**config.mk**
```make
export PLATFORM = asap7
export DESIGN_NAME = mov_unit_flat
export DESIGN_NICKNAME = d
export VERILOG_FILES = /design/src/rtl/mix_pkg.sv /design/src/rtl/mov_unit_if.sv /design/src/rtl/mov_unit.sv /design/src/flat_wrapper.sv
export SDC_FILE = /design/constraint.sdc
export NUM_CORES = 1
export LEC_CHECK = 0
export BUFFER_PORTS_ARGS = -buffer_cell BUFx2_ASAP7_75t_R
export CORE_ASPECT_RATIO = 1.1
export CORE_MARGIN = 1
export CORE_UTILIZATION = 56
export CORNER = TC
export DETAILED_ROUTE_END_ITERATION = 16
export PLACE_DENSITY_LB_ADDON = 0.3
export RECOVER_POWER = 50
export SYNTH_ARGS = -nofsm -noshare
export SYNTH_HDL_FRONTEND = slang
export SYNTH_SLANG_ARGS = --single-unit
```
**constraint.sdc**
```tcl
# times in ps, capacitances in fF
create_clock -name clk -period 350 [get_ports clk]
set_clock_uncertainty 10 [all_clocks]
set_input_delay 35 -clock clk [delete_from_list [all_inputs] [get_ports clk]]
set_output_delay 35 -clock clk [all_outputs]
set_load 2 [all_outputs]
```
**src/rtl/mix_pkg.sv**
```systemverilog
// rtl/mix_pkg.sv - MIX memory-map widths and MOVE sequencer state encoding
package mix_pkg;

  localparam int ADDR_W    = 12;
  localparam int MEM_WORDS = 4000;
  localparam int LEN_W     = 6;

  typedef enum logic [1:0] {
    ST_IDLE   = 2'd0,
    ST_LOAD   = 2'd1,
    ST_STORE  = 2'd2,
    ST_FINISH = 2'd3
  } mov_state_e;

endpackage

```
**src/rtl/mov_unit_if.sv**
```systemverilog
// rtl/mov_unit_if.sv - MOVE request and memory-strobe bundle (fault only with MOV_RANGE_CHECK_EN)
interface mov_unit_if;
  import mix_pkg::*;

  logic              start;
  logic [ADDR_W-1:0] addressin;
  logic [ADDR_W-1:0] destin;
  logic [LEN_W-1:0]  len;
  logic [ADDR_W-1:0] addressout;
  logic              load;
  logic              store;
  logic              busy;
  logic              done;
`ifdef MOV_RANGE_CHECK_EN
  logic              fault;

  modport master (
    output start, addressin, destin, len,
    input  addressout, load, store, busy, done, fault
  );

  modport slave (
    input  start, addressin, destin, len,
    output addressout, load, store, busy, done, fault
  );
`else
  modport master (
    output start, addressin, destin, len,
    input  addressout, load, store, busy, done
  );

  modport slave (
    input  start, addressin, destin, len,
    output addressout, load, store, busy, done
  );
`endif

endinterface

```
**src/rtl/mov_unit.sv**
```systemverilog
// rtl/mov_unit.sv - MIX MOVE address sequencer: LOAD/STORE strobe pairs, ascending order
// Optional MOV_RANGE_CHECK_EN suppresses strobes above the last memory word and raises fault.
module mov_unit
  import mix_pkg::*;
(
  input  logic      clk,
  input  logic      reset,
  mov_unit_if.slave bus
);

  mov_state_e        r_state;
  logic [ADDR_W-1:0] r_src;
  logic [ADDR_W-1:0] r_dst;
  logic [LEN_W-1:0]  r_count;

  logic [LEN_W-1:0]  w_count_dec;
  logic [ADDR_W-1:0] w_addr;
  logic              w_in_load;
  logic              w_in_store;
  logic              w_accept;

  assign w_count_dec = r_count - LEN_W'(1);
  assign w_in_load   = (r_state == ST_LOAD);
  assign w_in_store  = (r_state == ST_STORE);
  assign w_accept    = (r_state == ST_IDLE) && bus.start;
  assign w_addr      = w_in_store ? r_dst : r_src;

  always_ff @(posedge clk) begin
    if (reset) begin
      r_state <= ST_IDLE;
      r_src   <= '0;
      r_dst   <= '0;
      r_count <= '0;
    end else begin
      case (r_state)
        ST_IDLE: begin
          if (bus.start) begin
            r_src   <= bus.addressin;
            r_dst   <= bus.destin;
            r_count <= bus.len;
            r_state <= (bus.len != '0) ? ST_LOAD : ST_FINISH;
          end
        end
        ST_LOAD: begin
          r_state <= ST_STORE;
        end
        ST_STORE: begin
          // Plain 12-bit adds: addresses wrap modulo 4096.
          r_src   <= r_src + ADDR_W'(1);
          r_dst   <= r_dst + ADDR_W'(1);
          r_count <= w_count_dec;
          r_state <= (w_count_dec != '0) ? ST_LOAD : ST_FINISH;
        end
        default: begin
          r_state <= ST_IDLE;
        end
      endcase
    end
  end

  assign bus.addressout = w_addr;
  assign bus.busy       = w_in_load | w_in_store;
  assign bus.done       = (r_state == ST_FINISH);

`ifdef MOV_RANGE_CHECK_EN
  logic w_out_of_range;
  logic w_blocked;
  logic r_fault;

  assign w_out_of_range = (w_addr >= ADDR_W'(MEM_WORDS));
  assign w_blocked      = (w_in_load | w_in_store) & w_out_of_range;

  always_ff @(posedge clk) begin
    if (reset) begin
      r_fault <= 1'b0;
    end else if (w_accept) begin
      r_fault <= 1'b0;
    end else if (w_blocked) begin
      r_fault <= 1'b1;
    end
  end

  // Fault shows in the very cycle of the first suppressed strobe, then stays sticky.
  assign bus.load  = w_in_load & ~w_out_of_range;
  assign bus.store = w_in_store & ~w_out_of_range;
  assign bus.fault = r_fault | w_blocked;
`else
  logic w_unused_accept;

  assign w_unused_accept = w_accept;
  assign bus.load        = w_in_load;
  assign bus.store       = w_in_store;
`endif

endmodule

```
**src/flat_wrapper.sv**
```systemverilog
// flat-port wrapper written by rule: the top's interface ports become plain ports
module mov_unit_flat import mix_pkg::*;
  (clk, reset, bus_start, bus_addressin, bus_destin, bus_len, bus_addressout, bus_load, bus_store, bus_busy, bus_done);
  mov_unit_if bus_i ();
  input  logic clk;
  input  logic reset;
  input wire logic [$bits(bus_i.start)-1:0] bus_start;
  input wire logic [$bits(bus_i.addressin)-1:0] bus_addressin;
  input wire logic [$bits(bus_i.destin)-1:0] bus_destin;
  input wire logic [$bits(bus_i.len)-1:0] bus_len;
  output wire logic [$bits(bus_i.addressout)-1:0] bus_addressout;
  output wire logic [$bits(bus_i.load)-1:0] bus_load;
  output wire logic [$bits(bus_i.store)-1:0] bus_store;
  output wire logic [$bits(bus_i.busy)-1:0] bus_busy;
  output wire logic [$bits(bus_i.done)-1:0] bus_done;
  assign bus_i.start = bus_start;
  assign bus_i.addressin = bus_addressin;
  assign bus_i.destin = bus_destin;
  assign bus_i.len = bus_len;
  assign bus_addressout = bus_i.addressout;
  assign bus_load = bus_i.load;
  assign bus_store = bus_i.store;
  assign bus_busy = bus_i.busy;
  assign bus_done = bus_i.done;
  mov_unit u_core (.clk(clk), .reset(reset), .bus(bus_i));
endmodule
```
==> out/metrics.csv, run 1 <==
metric,value,unit
crit_family,buffers and inverters,
core,53.48,um2
final.min_clock_period,330.7,ps
fmax,3023,MHz
insertedDiodeCount,0,
r2r_cells,6,
grt_pass1_wl,1129,um
clk_path_buf_depth,2,
die_h,9.852,um
power_switching,91.77,uW
worstPathRequired,305,ps
area_delta_synth_final,15.93,%
drv_slew,0,
numCtsBuffers,5,
clock-sinks,32,
gr-usage-m3,0.1874,
synth_fa_ha_area_frac,0,
finalCritPeriodShare,0.9450,
rsz0062_at_grt,false,
yosysSeqAreaShare,0.2973,
end_kind,output pin,
routed_wl,677,um
critPathBufInv,3,
rows,28,
syn_nets,291,
worstSkewPairLatency,52,ps
hpwl,505,um
synth_xor_area_frac,0.01533,
cts-root-buf,BUFx2,
ios,49,
grt_pass1_vias,2518,
tns,0,ps
p_clk_frac,0.222,
gr-max-usage-layer,M2,
detail_route.wl_per_cell,1.870,um
die_x,9.138,um
worst-path-max-fanout,17,
powerDensity,7704,mW/mm2
start_util,0.5870,
die_area,90.03,um2
synth_cell_types,34,
slowest_delay,65,ps
synth.cell_area,31.39,um2
final_cell_area,36.39,um2
place.port_buffers,48,
cp.depth,6,
p_sw_frac,0.3273,
synth_comb_area_leader,compound AO/OA/AOI/OAI gates,
grt_use_total,0.09503,
drive_gt1_frac,0.3791,
cp_cell_sequence,"INVx3, NAND2x2, BUFx3, NAND2x1, OA21x2, BUFx2",
status,"complete, no violations",
fill_cells,318,
cp-start-kind,flop,
intPower,188.6,uW
holdWs,5.217,ps
p_comb_frac,0.301,
synth_seq_cells,32,
power_frac_seq,0.477,
grt_max_degree,21,
slowest_stage,DFFHQNx1,
gr-usage-m2,0.2085,
cap_violations,0,
clk_pin_slew,31,ps
hold_path_depth,4,
hold_class,in2reg,
p_leak,29.23,nW
hold_viol_final,0,
gp_congestion,0.5681,
route.vias.total,2616,
ir_drop,1805,uV
syn_avg_cell_area,0.1217,um2
syn_inst,258,
nets,338,
avgViaCountPerCell,7.227,
timing.slew.headroom,0.5783,
drtAntennaViolNets,0,
synth_simple_gate_area_frac,0.2476,
yosysWarnings,1,
cp.arrival,286,ps
synth_compound_area_frac,0.3474,
firstDrtPassIters,4,
cts_tree,done,
setup_viol,0,
htreeDepth,2,
tightest_slew,134.9,ps
use_m4,0.03067,
crit_type,reg2out,
overflow,0,
drt-initial-drc-count,67,
drc,0,
placed_area,35.41,um2
layout make-up:
type / instances / area [um2] / area share
timing repair buffer: 60 / 4.447 / 0.1222
clock buffer: 8 / 0.6269 / 0.01723
sequential: 32 / 9.331 / 0.2564
inverter: 25 / 1.196 / 0.03285
tap: 56 / 1.633 / 0.04487
multi-input combinational: 181 / 19.16 / 0.5264
cell usage in the layout (no fill, tap or decap), types with 10 or more instances in the layout:
master	n
DFFHQNx1	32
OR4x1	10
BUFx2	62
AND3x1	16
INVx1	22
AO32x1	15
OA21x2	24
AOI21x1	12
AO21x1	15
NAND2x1	18
worst min-delay path, stage by stage:
cell and delay, ps:
BUFx2 15, INVx1 8, OAI22x1 8, AO32x1 19
cells in the mapped netlist:
cell,number,area share
OR3x1,8,0.022
OR4x1,10,0.033
AND2x2,5,0.014
BUFx3,1,0.0028
AO22x1,4,0.017
AO221x1,1,0.0046
OR5x1,5,0.019
AOI22x1,1,0.0046
AND3x1,16,0.045
BUFx2,16,0.037
NAND2x2,1,0.0046
AND4x1,4,0.013
OR3x2,1,0.0033
NOR2x1,8,0.022
INVx3,1,0.0023
XOR2x2,1,0.0051
NAND3x1,2,0.010
OAI21x1,7,0.026
AND5x1,1,0.0037
DFFHQNx1,32,0.30
AOI21x1,12,0.045
OA21x2,24,0.078
AOI211x1,4,0.022
XNOR2x2,2,0.010
INVx1,23,0.032
OA211x2,8,0.030
AO32x1,15,0.056
OAI22x1,5,0.023
BUFx8,1,0.0056
BUFx6f,2,0.0093
OR2x2,3,0.0084
AO21x1,15,0.042
INVx5,1,0.0033
NAND2x1,18,0.050
cell families (layout without fill, tap and decap cells):
group	after synthesis	after routing
buffers and inverters	45	93
AO/OA/AOI/OAI	96	96
XOR/XNOR	3	3
flip-flops	32	32
AND/OR/NAND/NOR	82	82
registers in the layout, summed over array words and instances (netlist names):
signal / cells
u_core.r_src: 12
u_core.r_state: 2
u_core.r_count: 6
u_core.r_dst: 12
power by group through the flow:
stage / clock [mW] / sequential [mW] / combinational (mW)
after global placement: 0 / 0.138 / 0.0829
final: 0.0624 / 0.134 / 0.0844
after floorplan: 0 / 0.134 / 0.0701
after CTS: 0.0630 / 0.133 / 0.0844
after global routing: 0.0661 / 0.134 / 0.0884
after detailed placement: 0 / 0.138 / 0.0835
metal layers:
layer,vias to the layer above,wire (um)
M3,165,333
M6,0,0
M4,32,66
M1,1045,-
M7,-,0
M2,1374,248
M5,0,29
worst paths after layout:
check | startpoint | to | slack [ps]
setup / recovery | u_core.r_state[1] | bus_addressout[9] | 19
hold reg to reg | u_core.r_dst[11] | u_core.r_dst[11] | 59
hold / removal | bus_destin[6] | u_core.r_dst[6] | 5
setup reg to reg | u_core.r_state[0] | u_core.r_src[9] | 27
what timing repair did:
action,CTS,global route
resized for setup,0,1
hold buffers,4,1
setup endpoints to repair,0,1
hold endpoints to repair,4,1
setup buffers,0,0
per-stage QoR:
step | std cells | power (mW) | utilization | setup slack (ps)
after global routing | 362 | 0.2889 | 0.6805 | 4.859
after CTS | 361 | 0.2808 | 0.6794 | 0.7351
after global placement | 349 | 0.2207 | 0.6622 | 50.31
after detailed placement | 349 | 0.2215 | 0.6622 | 44.91
final | 362 | 0.2804 | 0.6805 | 19.25
after floorplan | 258 | 0.2042 | - | 66.24
Note: power is estimated with default switching activity, not from simulation.
==> run 2: changes to the inputs <==
Clock period 350 ps to 330 ps, I/O delays scaled along.
==> run 2 against run 1 <==
Die area stayed put. Sequential share of layout area is 0.42 points lower. Highest routed layer unchanged. Largest cell class unchanged. Global-route usage is 0.45 points higher. Largest power group unchanged. Sequential power is 5% higher.
==> out/metrics.csv, run 2 (synthesis gave the netlist of run 1 again) <==
metric,value,unit
cts_tree,done,
routed_wl,709,um
die_h,9.852,um
final_cell_mix,"BUFx2, DFFHQNx1, OA21x2",
drc,0,
avgViaCountPerCell,7.363,
routed-wl-m3,340,um
rsz0062_at_grt,false,
final_common_cell,BUFx2,
drv_slew,0,
hpwl,526.8,um
crit_type,reg2out,
fill_cells,310,
tightest_slew,118.3,ps
status,"complete, no violations",
route.vias.total,2717,
detail_route.wl_per_cell,1.921,um
reg.largest.list,"u_core.r_dst x12, u_core.r_src x12, u_core.r_count x6",
insertedDiodeCount,0,
cp-start-kind,flop,
cts-root-buf,BUFx2,
place.port_buffers,48,
cap_violations,0,
die_x,9.138,um
core,53.48,um2
timing.slew.headroom,0.6303,
clk_pin_slew,30,ps
start_util,0.5870,
fmax,3195,MHz
ios,49,
nets,345,
worstPathRequired,287,ps
final_util,0.6930,
hold_viol_final,0,
hold_class,in2reg,
final.min_clock_period,312.9,ps
ir_drop,1949,uV
drtAntennaViolNets,0,
finalCritPeriodShare,0.9483,
die_area,90.03,um2
htreeDepth,2,
grt_pass1_vias,2586,
rows,28,
wl_m2,254,um
grt_use_total,0.09951,
clock-sinks,32,
overflow,0,
drive_gt1_frac,0.3962,
dr_wl_m4,78,um
powerDensity,8088,mW/mm2
worstSkewPairLatency,52,ps
clk_path_buf_depth,2,
r2r_setup_slack,19,ps
grt_pass1_wl,1170,um
drt-initial-drc-count,95,
worst-path-max-fanout,15,
area_delta_synth_final,18.07,%
firstDrtPassIters,6,
grt_max_degree,21,
end_kind,output pin,
setup_viol,0,
p_leak,30.45,nW
numCtsBuffers,5,
tns,0,ps
gp_congestion,0.5516,
cp.arrival,270,ps
-- run 2: stage by stage --
stage	area, um2	setup slack, ps	hold slack, ps	instances	power [mW]
final	37.06	17.05	3.129	369	0.2998
after global routing	37.06	6.206	1.042	369	0.3091
after CTS	37.11	6.034	3.036	369	0.3005
after detailed placement	36.00	20.87	57.35	355	0.2378
after global placement	36.00	24.32	57.19	355	0.2369
after floorplan	31.39	46.24	34.70	258	0.2166
-- run 2: worst max-delay path, stage by stage (launching register included) --
cell	delay [ps]
DFFHQNx2	69
INVx3	21
NAND2x2	28
BUFx6f	35
NAND2x1	17
OA21x2	24
BUFx2	21
-- run 2: layout make-up --
class | instances | area, um2 | share of cell area
sequential | 32 | 9.346 | 0.2522
timing repair buffer | 67 | 5.103 | 0.1377
inverter | 25 | 1.196 | 0.03226
tap | 56 | 1.633 | 0.04406
clock buffer | 8 | 0.6269 | 0.01692
multi-input combinational | 181 | 19.16 | 0.5169
-- run 2: final timing paths --
check	start	depth (start not counted)	to
worst min register to register	u_core.r_dst[11]	2	u_core.r_dst[11]
worst max register to register	u_core.r_state[1]	6	u_core.r_src[9]
worst min-delay path	bus_destin[6]	4	u_core.r_dst[6]
worst max-delay path	u_core.r_state[1]	6	bus_addressout[5]
-- run 2: where the power goes --
part           switching [mW]  internal, mW
registers              0.0132         0.128
clock network          0.0388        0.0268
logic                  0.0457        0.0475
total                  0.0977         0.202
-- run 2: routing by layer --
layer / GRT usage / share of wire / up-vias
M7: 0 / 0 / -
M6: 0 / 0 / 0
M5: 0.03944 / 0.049 / 0
M4: 0.03111 / 0.11 / 38
M3: 0.1960 / 0.48 / 204
M2: 0.2177 / 0.36 / 1416
M1: - / - / 1059
-- run 2: repair_timing --
| item | in CTS | in global routing |
|---|---|---|
| hold buffers | 5 | 0 |
| setup buffers | 1 | 0 |
| resized for setup | 2 | 2 |
| endpoints found under the hold margin | 5 | 0 |
| endpoints found under the setup margin | 6 | 2 |
==> run 3: changes to the inputs <==
Settings changed: HOLD_SLACK_MARGIN set to 5.0.
==> run 3 against run 2 <==
Critical path depth did not move. Global-route usage barely moved. Maximum frequency decreased by 0.11%. Die area is the same. Sequential power about the same. Cell count increased by 2.7%.
==> out/metrics.csv, run 3 (synthesis gave the netlist of run 1 again) <==
metric,value,unit
start_util,0.5870,
powerDensity,7985,mW/mm2
r2r_cells,6,
ios,49,
clock-sinks,32,
worst-path-max-fanout,15,
final_cell_mix,"BUFx2, DFFHQNx1, OA21x2",
final_common_cell,BUFx2,
timing.slew.headroom,0.6345,
worstSkewPairLatency,52,ps
power_switching,98.12,uW
final.min_clock_period,313.3,ps
core,53.48,um2
p_clk_frac,0.218,
setup_viol,0,
die_x,9.138,um
grt_use_total,0.09983,
tns,0,ps
area_delta_synth_final,20.34,%
worstPathRequired,287,ps
routed_wl,711,um
end_kind,output pin,
drv_slew,0,
reg.largest.list,"u_core.r_dst x12, u_core.r_src x12, u_core.r_count x6",
die_h,9.852,um
detail_route.wl_per_cell,1.876,um
p_comb_frac,0.315,
power_frac_seq,0.467,
ir_drop,1958,uV
insertedDiodeCount,0,
grt_pass1_vias,2591,
cts_tree,done,
numCtsBuffers,5,
hold_path_depth,4,
rsz0062_at_grt,false,
cp.arrival,270,ps
cp-start-kind,flop,
drt-initial-drc-count,83,
route.vias.total,2754,
place.port_buffers,48,
firstDrtPassIters,6,
intPower,203.5,uW
rows,28,
fmax,3192,MHz
clk_path_buf_depth,2,
hold_class,in2reg,
p_leak,31.10,nW
htreeDepth,2,
drive_gt1_frac,0.4149,
crit_type,reg2out,
drc,0,
grt_pass1_wl,1174,um
p_sw_frac,0.3253,
avgViaCountPerCell,7.266,
fin_cells,379,
tightest_slew,117.0,ps
cap_violations,0,
overflow,0,
drtAntennaViolNets,0,
clk_pin_slew,31,ps
placed_cells,355,
status,"complete, no violations",
cts-root-buf,BUFx2,
finalCritPeriodShare,0.9494,
hpwl,526.8,um
nets,355,
hold_viol_final,0,
grt_max_degree,21,
die_area,90.03,um2
gp_congestion,0.5516,
## run 3: changes by cell type in the layout (fill, tap and decap cells not counted)
cell	previous run	this run
BUFx2	63	74
BUFx3	10	9
## run 3: area by class of cell
| cell class | instances | area, um2 |
|---|---|---|
| Clock buffer | 8 | 0.6269 |
| Inverter | 25 | 1.196 |
| Timing Repair Buffer | 77 | 5.817 |
| Sequential cell | 32 | 9.346 |
| Tap cell | 56 | 1.633 |
| Fill cell | 309 | 15.70 |
| Multi-Input combinational cell | 181 | 19.16 |
## run 3: per-layer routing
metal  wire length [um]  GRT usage
M2                  252     0.2181
M3                  344     0.1974
M4                   81    0.03156
M5                   31    0.03850
M6                    0          0
M7                    0          0
## run 3: worst paths after layout
kind                                   startpoint                end  slack [ps]
worst max register to register  u_core.r_state[1]    u_core.r_src[9]          21
worst min-delay path               bus_destin[11]   u_core.r_dst[11]           8
worst min register to register   u_core.r_dst[11]   u_core.r_dst[11]          60
worst max-delay path            u_core.r_state[1]  bus_addressout[5]          17
## run 3: timing repair
action,in CTS,in global routing
hold buffers,9,6
gates resized for setup,2,2
setup endpoints to repair,6,2
endpoints found under the hold margin,9,6
setup buffers,1,0
## run 3: power groups by stage
stage | Sequential, mW | Combinational (mW) | Clock (mW)
after global routing | 0.142 | 0.0995 | 0.0695
after floorplan | 0.142 | 0.0743 | 0
after CTS | 0.141 | 0.0945 | 0.0660
after global placement | 0.146 | 0.0911 | 0
final | 0.141 | 0.0950 | 0.0657
after detailed placement | 0.146 | 0.0919 | 0
## run 3: worst max-delay path: stages (launching register included)
cell and delay, ps:
DFFHQNx2 69, INVx3 22, NAND2x2 28, BUFx6f 35
NAND2x1 17, OA21x2 24, BUFx2 21
## run 3: metrics by stage
stage | hold slack [ps] | cell area [um2] | setup slack (ps) | util | power, mW
floorplan | 34.70 | 31.39 | 46.24 | - | 0.2166
detailed placement | 57.35 | 36.00 | 20.87 | 0.6731 | 0.2378
global placement | 57.19 | 36.00 | 24.32 | 0.6731 | 0.2369
global route | 6.192 | 37.78 | 6.653 | 0.7064 | 0.3107
finish | 7.776 | 37.78 | 16.71 | 0.7064 | 0.3016
CTS | 5.231 | 37.40 | 6.034 | 0.6993 | 0.3013
